`src/rtl/ls161.sv`:
```
// SN74LS161 model: synchronous 4-bit binary counter with asynchronous clear,
// synchronous parallel load and a combinational ripple-carry output.
module ls161 (
  input  logic _CLK,
  input  logic _CLR,
  input  logic _LOAD,
  input  logic _ENP,
  input  logic _ENT,
  input  logic _A,
  input  logic _B,
  input  logic _C,
  input  logic _D,
  output logic _QA,
  output logic _QB,
  output logic _QC,
  output logic _QD,
  output logic _RCO
);

  logic [3:0] count;

  // Clear overrides everything; then load beats count; otherwise hold.
  always_ff @(posedge _CLK or negedge _CLR) begin
    if (!_CLR) begin
      // NOTE: state registers use non-blocking assignment so every flop samples pre-edge values.
      count <= 4'b0000;
    end else if (!_LOAD) begin
      count <= {_D, _C, _B, _A};
    end else if (_ENP && _ENT) begin
      count <= count + 4'd1;
    end
  end

  assign {_QD, _QC, _QB, _QA} = count;

  // Carry depends only on _ENT and the terminal count, so cascaded stages
  // see it settle within the cycle and all stages update on the same edge.
  assign _RCO = _ENT & (&count);

endmodule

```
`config.mk`:
```
export PLATFORM = asap7
export DESIGN_NAME = ls161
export DESIGN_NICKNAME = d
export VERILOG_FILES = /design/src/rtl/ls161.sv
export SDC_FILE = /design/constraint.sdc
export NUM_CORES = 1
export LEC_CHECK = 0
export BUFFER_PORTS_ARGS = -buffer_cell BUFx2_ASAP7_75t_R
export CORE_AREA = 1 1 5.1 5.3
export CORNER = WC
export DETAILED_ROUTE_END_ITERATION = 16
export DIE_AREA = 0 0 6.1 6.3
export SLEW_MARGIN = 0
export SYNTH_ARGS = -nofsm -noshare
export SYNTH_HDL_FRONTEND = slang
export SYNTH_SLANG_ARGS = --single-unit
```
`constraint.sdc`:
```
# times in ps, capacitances in fF
create_clock -name _CLK -period 435 [get_ports _CLK]
set_input_delay 43.5 -clock _CLK [delete_from_list [all_inputs] [get_ports _CLK]]
set_output_delay 43.5 -clock _CLK [all_outputs]
set_load 5 [all_outputs]
```
* Word level (Yosys, flattened, before mapping)
Cells that the tools add are included.
Storage, ports and cells: memories kept 0, register bits 4, bits in latches 0, output and inout bits 5, memory bits (read-only) 0, bits in writable memories 0, word-level logic and storage cells 8
Operators by class: shifts and indexed selects 0, equal/unequal tests 1, div/mod/pow operators 0, reduce and logical (&&, ||, !) cells 2, magnitude comparators 0, $mul 0, $add $sub $neg 1, multiplexer cells 2, bitwise logic cells 1
Operators by type and width (number):
- two-way mux 4 bit | 2
- adder 4 x 1 -> 4 bit (second input constant) | 1
- AND reduction 4 bit | 1
- != test 2 x 1 -> 1 bit (second input constant) | 1
- bitwise AND 1 bit | 1
- logical AND 1 bit | 1

* Longest topological paths before layout
Gate-level depths: netlist (run 1).
depth after elaboration 3, gate-level depth with buffers 3

* Worst setup path after synthesis (run 1)
OpenSTA, ideal clock, no wires.
path kind register to output, start register count[0], end output _RCO, slack 132.0 ps, arrival 259.5 ps, cell stages (with the launch flop) 4, buffers on the path 0, required time 391.5 ps, cells stage by stage DFFASRHQNx1 -> OR3x1 -> OR3x1 -> INVx1
On the way: cells in the longest elaborated chain, start to end 2
Ends and longest elaborated chain:
- start: declaration | line 20 | logic [3:0] count;
- start signal: assignment | line 28 | count <= {_D, _C, _B, _A};
- start signal: assignment | line 30 | count <= count + 4'd1;
- AND reduction 4 bit | line 38 | assign _RCO = _ENT & (&count);
- bitwise AND 1 bit | line 38
- end: declaration | line 17 | output logic _RCO
Every way passes these cells.

* Worst setup path after layout (run 1)
start register count[1], end output _RCO
Same word-level chain as after synthesis.

==> results of run 1 <==
power groups by stage:
stage / logic, µW / registers (µW) / clock network (µW)
2_1_floorplan: 5.98 / 9.20 / 0
6_report: 8.84 / 9.27 / 9.28
5_1_grt: 9.21 / 9.33 / 10.0
3_3_place_gp: 8.77 / 9.35 / 0
4_1_cts: 8.89 / 9.26 / 9.35
3_5_place_dp: 8.75 / 9.36 / 0
per-stage QoR:
stage               std cells  util (%)  total power (µW)
floorplan                  34         -              15.2
global placement           77      36.1              18.1
detailed placement         77      36.1              18.1
CTS                        81      37.9              27.5
global route               81      37.9              28.5
finish                     81      37.9              27.4
metal layers:
metal	part of all wire, %	global-route usage (%)	vias to the layer above
M5	9.5	2.61	0
M1	-	-	140
M6	0	0	0
M4	14	2.87	10
M2	40	5.97	175
M3	35	3.99	27
M7	0	0	-
cells by family after synthesis:
logic type,synth area share [%]
DFF,38.2
AOI/OAI and AO/OA,18.0
other,1.10
and+or+nand+nor,29.8
buffers and inverters,8.82
xor gates and xnor gates,4.04
placed cells by master, fill, tap and decap left out:
master / instances
BUFx2: 17
AND2x2: 5
OA211x2: 1
AO31x2: 1
AND4x1: 1
AO221x2: 1
TIEHIx1: 4
XNOR2x2: 1
INVx3: 1
OR3x1: 5
AND5x1: 1
INVx1: 5
INVx2: 1
AO21x1: 1
OAI21x1: 1
NAND2x1: 1
DFFASRHQNx1: 4
path summary, 6_finish.rpt:
kind	end	slack, ps	startpoint	cells past startpoint
worst max-delay path	_RCO	57	count[1]$_DFFE_PN0P_	4
worst min-delay path	count[3]$_DFFE_PN0P_	6	_CLR	2
worst max register to register	count[3]$_DFFE_PN0P_	168	count[0]$_DFFE_PN0P_	3
worst min register to register	count[3]$_DFFE_PN0P_	123	count[3]$_DFFE_PN0P_	2
max in group asynchronous	count[0]$_DFFE_PN0P_	413	_CLR	2
min in group _CLK	count[3]$_DFFE_PN0P_	31	_LOAD	2
area by class of cell:
type | instances | area, µm² | area share, %
inverter | 7 | 0.350 | 5.63
tap | 30 | 0.875 | 14.1
timing repair buffer | 14 | 1.02 | 16.4
tie | 4 | 0.175 | 2.82
clock buffer | 3 | 0.219 | 3.52
multi-input combinational | 19 | 2.06 | 33.1
sequential | 4 | 1.52 | 24.4
==> out/metrics.csv, run 1 <==
stage,metric,value,unit
status,status,"complete, no violations",
sta,maxSlewViolCount,0,
synthesis,synth-seq-cells,4,
power_and_ir_drop,p_per_area,4410,mW/mm²
clock_tree,cts_hold_buf,1,
worst_setup_path,start_kind,flop,
clock_tree,cts_tree,done,
power_and_ir_drop,switching_share,35.7,%
sta,holdWs,6.27,ps
synthesis,syn_area_per_cell,0.128,µm²
finish,largest_register_ffs,4,
routing,detail_route.wl_per_cell,1.04,µm
finish,reg_top3,count (4),
clock_tree,clkTransAtPathRegs,17,ps
routing,wl_m2,34,µm
floorplanning,ios,14,
clock_tree,clk_path_buf_depth,2,
synthesis,synthesis.area,3.97,µm²
worst_setup_path,critPathRequiredTime,392,ps
sta,skew,2.53,ps
finish,regMostFlops,count,
sta,tightestPinTransition,76.5,ps
power_and_ir_drop,p_clk_share,33.9,%
place,dp_hpwl,73.3,µm
clock_tree,cts.repair.resized,0,
sta,hold_violations,0,
place,io_buffers,13,
floorplanning,die_height,6.30,µm
flow_run,maxCapViolCount,0,
worst_setup_path,cp_max_fo,4,
grt,grt_pass1_vias,321,
synthesis,netlist_instances,31,
grt,grt_max_degree,8,
place,routabilityCongestion,0.462,
worst_setup_path,slowest_stage,DFFASRHQNx1,
synthesis,yosys.area.top_type_share,38.2,%
clock_tree,cts_sinks,4,
clock_tree,root_buffer,BUFx2,
synthesis,ys_warn_count,1,
finish,fillers,107,
routing,wl_m3,29,µm
routing,dr_wl_m4,12,µm
sta,maxSlewHeadroom,76.1,%
worst_setup_path,cp_top_family,simple AND/OR/NAND/NOR gates,
place,dpl_cell_area,5.92,µm²
finish,areaGrowthSynthToFinish,56.6,%
sta,period_share,87.0,%
worst_setup_path,critPathMostFrequentCell,OR3x1,
worst_setup_path,max_stage_delay,113,ps
finish,final_area,6.21,µm²
synthesis,ys_top_cells_by_area,"DFFASRHQNx1 (38%), AND2x2 (11%), OR3x1 (11%)",
synthesis,ys_seq_area_share,38.2,%
worst_setup_path,critPathKind,flop to output port,
worst_setup_path,critPathBufInv,2,
floorplanning,start_util,24.2,%
routing,via_per_inst,4.35,
finish,antennaDiodeCount,0,
worst_setup_path,cp-end-kind,output port,
power_and_ir_drop,peakVddDrop,0.000761,V
worst_hold_path,hold_class,input pin to asynchronous set/reset pin,
grt,grt_pass1_wl,129,µm
clock_tree,clock_latency,52,ps
routing,firstDrtPassIters,2,
sta,rsz0062_at_grt,false,
routing,drc,0,
power_and_ir_drop,seqPwrFrac,33.8,%
grt,grtUsageTotal,3.00,%
power_and_ir_drop,p_sw,9.78,µW
synthesis,synth.distinct_cells,16,
floorplanning,design.core.area,16.4,µm²
power_and_ir_drop,combPwrFrac,32.3,%
sta,finalCriticalPeriod,378,ps
grt,overflow,0,
synthesis,async_flop_share,100,%
worst_setup_path,crit_chain,"OR3x1, OR3x1, INVx1, BUFx2",
place,dp_slack,114,ps
clock_tree,cts.htree.levels,1,
synthesis,synth_common_cells,"AND2x2 (5), INVx1 (5), OR3x1 (5)",
clock_tree,post-cts-setup-buffer-count,0,
sta,timing.final.ws_setup,56.7,ps
sta,fin_setup_tns,0,ps
synthesis,ys.flop_type,DFFASRHQNx1,
sta,finalSetupViolations,0,
routing,ant_nets,0,
worst_setup_path,crit_arrival,335,ps
clock_tree,cts_made_buffers,3,
routing,initialDrtViolationCount,4,
power_and_ir_drop,p_leak,0.0545,µW
floorplanning,fp.dieW,6.10,µm
power_and_ir_drop,p_int,17.6,µW
floorplanning,row_count,15,
synthesis,synth_top_area_cell,DFFASRHQNx1,
finish,drive_above_1_share,54.9,%
floorplanning,dieArea,38.4,µm²
routing,vias,352,
finish,fin_nets,62,
sta,fmax,2640,MHz
routing,drt-total-wl,84,µm
No activity file was read; power rests on OpenSTA's default activity.
==> run 2: changes to the inputs <==
- CELL_PAD_IN_SITES_DETAIL_PLACEMENT: default -> 0
- CELL_PAD_IN_SITES_GLOBAL_PLACEMENT: default -> 1
- PLACE_DENSITY_LB_ADDON: default -> 0.1
==> run 2 against run 1 <==
Critical path depth unchanged. Design area unchanged. Clock skew down 0.36 ps. Hold slack improved by 2.1 ps. Routed wire length increased by 9.5%. Register-to-register slack worse by 9 ps. Non-clock buffer count unchanged. Sequential share of layout area unchanged. Final cell count is the same. Maximum frequency down 1.3%. Core utilization stayed put.
==> out/metrics.csv, run 2 (synthesized netlist as in run 1, its figures left out) <==
stage,metric,value,unit
power_and_ir_drop,p_int,17.6,µW
routing,dr_wl_m4,14,µm
status,status,"complete, no violations",
sta,period_share,88.1,%
grt,grt_max_degree,8,
place,routabilityCongestion,0.479,
sta,maxSlewHeadroom,72.9,%
clock_tree,cts.htree.levels,1,
finish,multi_input_area,2.06,µm²
power_and_ir_drop,p_per_area,4330,mW/mm²
worst_setup_path,start_kind,flop,
power_and_ir_drop,p_leak,0.0545,µW
sta,timing.final.ws_setup,51.9,ps
finish,final_util,37.9,%
sta,hold_violations,0,
place,dp_hpwl,78.5,µm
grt,grtUsageTotal,3.29,%
floorplanning,dieArea,38.4,µm²
finish,final_common_cell,BUFx2,
clock_tree,clkTransAtPathRegs,15,ps
grt,overflow,0,
finish,fin_nets,62,
worst_setup_path,critPathRequiredTime,392,ps
routing,vias,352,
power_and_ir_drop,combPwrFrac,33.0,%
worst_setup_path,cp-end-kind,output port,
routing,initialDrtViolationCount,4,
floorplanning,fp.dieW,6.10,µm
worst_setup_path,cp_max_fo,5,
clock_tree,root_buffer,BUFx2,
worst_setup_path,crit_arrival,340,ps
worst_hold_path,hold_class,input pin to asynchronous set/reset pin,
routing,drt-total-wl,92,µm
clock_tree,cts_hold_buf,1,
grt,grt_pass1_wl,146,µm
routing,wl_m2,33,µm
finish,reg_top3,count (4),
power_and_ir_drop,switching_share,34.5,%
routing,firstDrtPassIters,2,
power_and_ir_drop,peakVddDrop,0.00127,V
worst_setup_path,critPathKind,flop to output port,
clock_tree,cts_tree,done,
place,io_buffers,13,
finish,drive_above_1_share,54.9,%
finish,areaGrowthSynthToFinish,56.6,%
flow_run,maxCapViolCount,0,
sta,skew,2.17,ps
place,dp_slack,107,ps
clock_tree,cts.repair.resized,0,
sta,maxSlewViolCount,0,
routing,drc,0,
sta,rsz0062_at_grt,false,
routing,ant_nets,0,
finish,layout_common_cells,"BUFx2 (17), INVx1 (5), OR3x1 (5), AND2x2 (5)",
power_and_ir_drop,p_clk_share,32.4,%
sta,tightestPinTransition,86.6,ps
sta,finalSetupViolations,0,
grt,grt_pass1_vias,363,
power_and_ir_drop,seqPwrFrac,34.6,%
clock_tree,post-cts-setup-buffer-count,0,
sta,finalCriticalPeriod,383,ps
clock_tree,clock_latency,50,ps
sta,fmax,2610,MHz
finish,antennaDiodeCount,0,
routing,detail_route.wl_per_cell,1.14,µm
finish,regArea,1.52,µm²
floorplanning,start_util,24.2,%
clock_tree,cts_sinks,4,
power_and_ir_drop,p_sw,9.28,µW
floorplanning,ios,14,
finish,largest_register_ffs,4,
floorplanning,die_height,6.30,µm
clock_tree,cts_made_buffers,3,
floorplanning,design.core.area,16.4,µm²
finish,regMostFlops,count,
routing,wl_m3,39,µm
floorplanning,row_count,15,
clock_tree,clk_path_buf_depth,2,
finish,fillers,95,
sta,fin_setup_tns,0,ps
routing,via_per_inst,4.35,
run 2: cell counts in the layout (fill, tap and decap cells not counted):
No cell type changed its count.
run 2: cell type report:
| cell class | count | share of cell area [%] |
|---|---|---|
| clock buffer | 3 | 3.52 |
| inverter | 7 | 5.63 |
| multi-input combinational | 19 | 33.1 |
| sequential | 4 | 24.4 |
| tap | 30 | 14.1 |
| tie | 4 | 2.82 |
| timing repair buffer | 14 | 16.4 |
run 2: stage by stage:
stage	hold WS, ps	instances	total power (µW)	instance area (µm²)
5_1_grt	8.09	81	27.9	6.21
2_1_floorplan	15.3	34	15.2	4.10
4_1_cts	9.43	81	27.0	6.21
3_3_place_gp	40.0	77	18.2	5.92
3_5_place_dp	40.3	77	18.2	5.92
6_report	8.37	81	26.9	6.21
run 2: routing by layer:
metal / vias up / GRT usage, % / share of wire [%]
M1: 140 / - / -
M2: 174 / 6.15 / 36
M3: 30 / 5.45 / 42
M4: 8 / 2.87 / 15
M5: 0 / 2.07 / 5.4
M6: 0 / 0 / 0
M7: - / 0 / 0
run 2: power by group through the flow:
stage / clock network [µW] / registers, µW / logic (µW)
finish: 8.71 / 9.32 / 8.87
global route: 9.23 / 9.42 / 9.28
CTS: 8.71 / 9.34 / 8.95
detailed placement: 0 / 9.42 / 8.81
global placement: 0 / 9.42 / 8.79
floorplan: 0 / 9.20 / 5.98
run 2: worst max-delay path, cell delays in order (launching register included):
cell         delay, ps
DFFASRHQNx1        118
OR3x1               67
OR3x1               49
INVx1               14
BUFx2               41
run 2: worst paths after layout:
path                                      startpoint  slack [ps]              endpoint  cells after the start
worst max-delay path            count[0]$_DFFE_PN0P_          52                  _RCO                      4
worst min-delay path                            _CLR           8  count[3]$_DFFE_PN0P_                      2
worst max register to register  count[0]$_DFFE_PN0P_         159  count[3]$_DFFE_PN0P_                      3
worst min register to register  count[3]$_DFFE_PN0P_         123  count[3]$_DFFE_PN0P_                      2
max in group asynchronous                       _CLR         411  count[0]$_DFFE_PN0P_                      2
min in group _CLK                              _LOAD          35  count[3]$_DFFE_PN0P_                      2
==> run 3: changes to the inputs <==
- clock period: 435 -> 500 ps (I/O delays scaled with it)
==> run 3 against run 2 <==
Clock-buffer cell count is the same. Sequential power is 13% lower. Setup slack better by 61 ps. Non-clock buffer count stayed put. Final cell count stayed put. Global-route usage is 0.095 points lower.
==> out/metrics.csv, run 3 (synthesized netlist as in run 1, its figures left out) <==
stage,metric,value,unit
finish,layout_common_cells,"BUFx2 (17), INVx1 (5), OR3x1 (5), AND2x2 (5)",
clock_tree,cts_tree,done,
sta,maxSlewViolCount,0,
grt,grt_pass1_wl,145,µm
finish,final_cells,81,
grt,grt_max_degree,8,
place,io_buffers,13,
floorplanning,start_util,24.2,%
flow_run,maxCapViolCount,0,
sta,maxSlewHeadroom,73.1,%
floorplanning,row_count,15,
clock_tree,post-cts-setup-buffer-count,0,
sta,period_share,77.4,%
finish,drive_above_1_share,54.9,%
floorplanning,dieArea,38.4,µm²
power_and_ir_drop,combPwrFrac,32.8,%
worst_setup_path,cp_max_fo,5,
worst_setup_path,critPathKind,flop to output port,
clock_tree,clkTransAtPathRegs,15,ps
finish,final_common_cell,BUFx2,
sta,rsz0062_at_grt,false,
routing,detail_route.wl_per_cell,1.05,µm
power_and_ir_drop,switching_share,34.3,%
worst_setup_path,critPathRequiredTime,450,ps
place,routabilityCongestion,0.479,
worst_setup_path,start_kind,flop,
clock_tree,clk_path_buf_depth,2,
floorplanning,die_height,6.30,µm
place,dp_hpwl,74.1,µm
floorplanning,fp.dieW,6.10,µm
power_and_ir_drop,p_int,15.3,µW
power_and_ir_drop,peakVddDrop,0.000647,V
finish,areaGrowthSynthToFinish,56.6,%
sta,tightestPinTransition,86.1,ps
clock_tree,cts_sinks,4,
power_and_ir_drop,power,23.3,µW
power_and_ir_drop,p_sw,7.99,µW
power_and_ir_drop,p_clk_share,32.3,%
sta,finalSetupViolations,0,
routing,ant_nets,0,
clock_tree,root_buffer,BUFx2,
finish,fin_nets,62,
finish,antennaDiodeCount,0,
finish,largest_register_ffs,4,
grt,grtUsageTotal,3.19,%
routing,vias,349,
sta,skew,2.04,ps
floorplanning,design.core.area,16.4,µm²
finish,regMostFlops,count,
worst_hold_path,hold_class,input pin to asynchronous set/reset pin,
sta,fin_setup_tns,0,ps
worst_setup_path,cp-end-kind,output port,
worst_setup_path,crit_arrival,337,ps
grt,grt_pass1_vias,366,
worst_setup_path,max_stage_delay,118,ps
power_and_ir_drop,p_leak,0.0545,µW
sta,finalCriticalPeriod,387,ps
finish,final_util,37.9,%
power_and_ir_drop,p_per_area,3750,mW/mm²
clock_tree,cts_made_buffers,3,
routing,drt-total-wl,85,µm
routing,firstDrtPassIters,2,
worst_setup_path,crit_chain,"OR3x1, OR3x1, INVx1, BUFx2",
finish,reg_top3,count (4),
grt,overflow,0,
routing,via_per_inst,4.31,
routing,initialDrtViolationCount,4,
place,dpl.cell_count,77,
sta,hold_violations,0,
power_and_ir_drop,seqPwrFrac,34.9,%
floorplanning,ios,14,
routing,drc,0,
sta,fmax,2580,MHz
clock_tree,cts.htree.levels,1,
clock_tree,clock_latency,50,ps
worst_setup_path,slowest_stage,DFFASRHQNx1,
status,status,"complete, no violations",
worst_setup_path,critPathMostFrequentCell,OR3x1,
worst_setup_path,r2r_slack,225,ps
[run 3: final cells by class]
| cell class | instances | area, µm² |
|---|---|---|
| repair buffers | 14 | 1.02 |
| flip-flops and latches | 4 | 1.52 |
| tie cells | 4 | 0.175 |
| well taps | 30 | 0.875 |
| multi-input cells | 19 | 2.06 |
| inverters | 7 | 0.350 |
| clock buffers | 3 | 0.219 |
| fillers | 102 | 10.2 |
[run 3: stage by stage]
stage	hold WS (ps)	area (µm²)	setup slack (ps)
2_1_floorplan	21.8	4.10	191
6_report	15.1	6.21	113
3_3_place_gp	46.5	5.92	168
5_1_grt	14.9	6.21	103
4_1_cts	16.0	6.21	112
3_5_place_dp	46.4	5.92	168
[run 3: routing by layer]
| metal | global-route usage (%) | up-vias | wire length, µm |
|---|---|---|---|
| M7 | 0 | - | 0 |
| M6 | 0 | 0 | 0 |
| M2 | 5.75 | 172 | 29 |
| M4 | 2.18 | 8 | 13 |
| M5 | 3.26 | 0 | 7 |
| M3 | 4.96 | 29 | 36 |
| M1 | - | 140 | - |
[run 3: worst paths after layout]
check | cells after the start | from | end
setup / recovery | 4 | count[0]$_DFFE_PN0P_ | _RCO
hold / removal | 2 | _CLR | count[1]$_DFFE_PN0P_
setup reg to reg | 3 | count[0]$_DFFE_PN0P_ | count[3]$_DFFE_PN0P_
hold reg to reg | 2 | count[3]$_DFFE_PN0P_ | count[3]$_DFFE_PN0P_
max in group asynchronous | 2 | _CLR | count[0]$_DFFE_PN0P_
min in group _CLK | 2 | _LOAD | count[3]$_DFFE_PN0P_
[run 3: worst max-delay path, delay by kind of cell (launching register included)]
family / cells / cell delay, ps
flip-flops: 1 / 118
AND/OR/NAND/NOR: 2 / 115
buffers and inverters: 2 / 54
[run 3: power groups by stage]
| stage | clock, µW | combinational (µW) | sequential, µW |
|---|---|---|---|
| finish | 7.53 | 7.66 | 8.14 |
| global placement | 0 | 7.65 | 8.20 |
| CTS | 7.58 | 7.74 | 8.13 |
| detailed placement | 0 | 7.64 | 8.20 |
| global route | 7.94 | 8.06 | 8.21 |
| floorplan | 0 | 5.21 | 8.00 |
[run 3: timing repair]
item                      4_1_cts  5_1_grt
hold endpoints to repair        4        0
gates resized for setup         0        0
hold buffers                    1        0
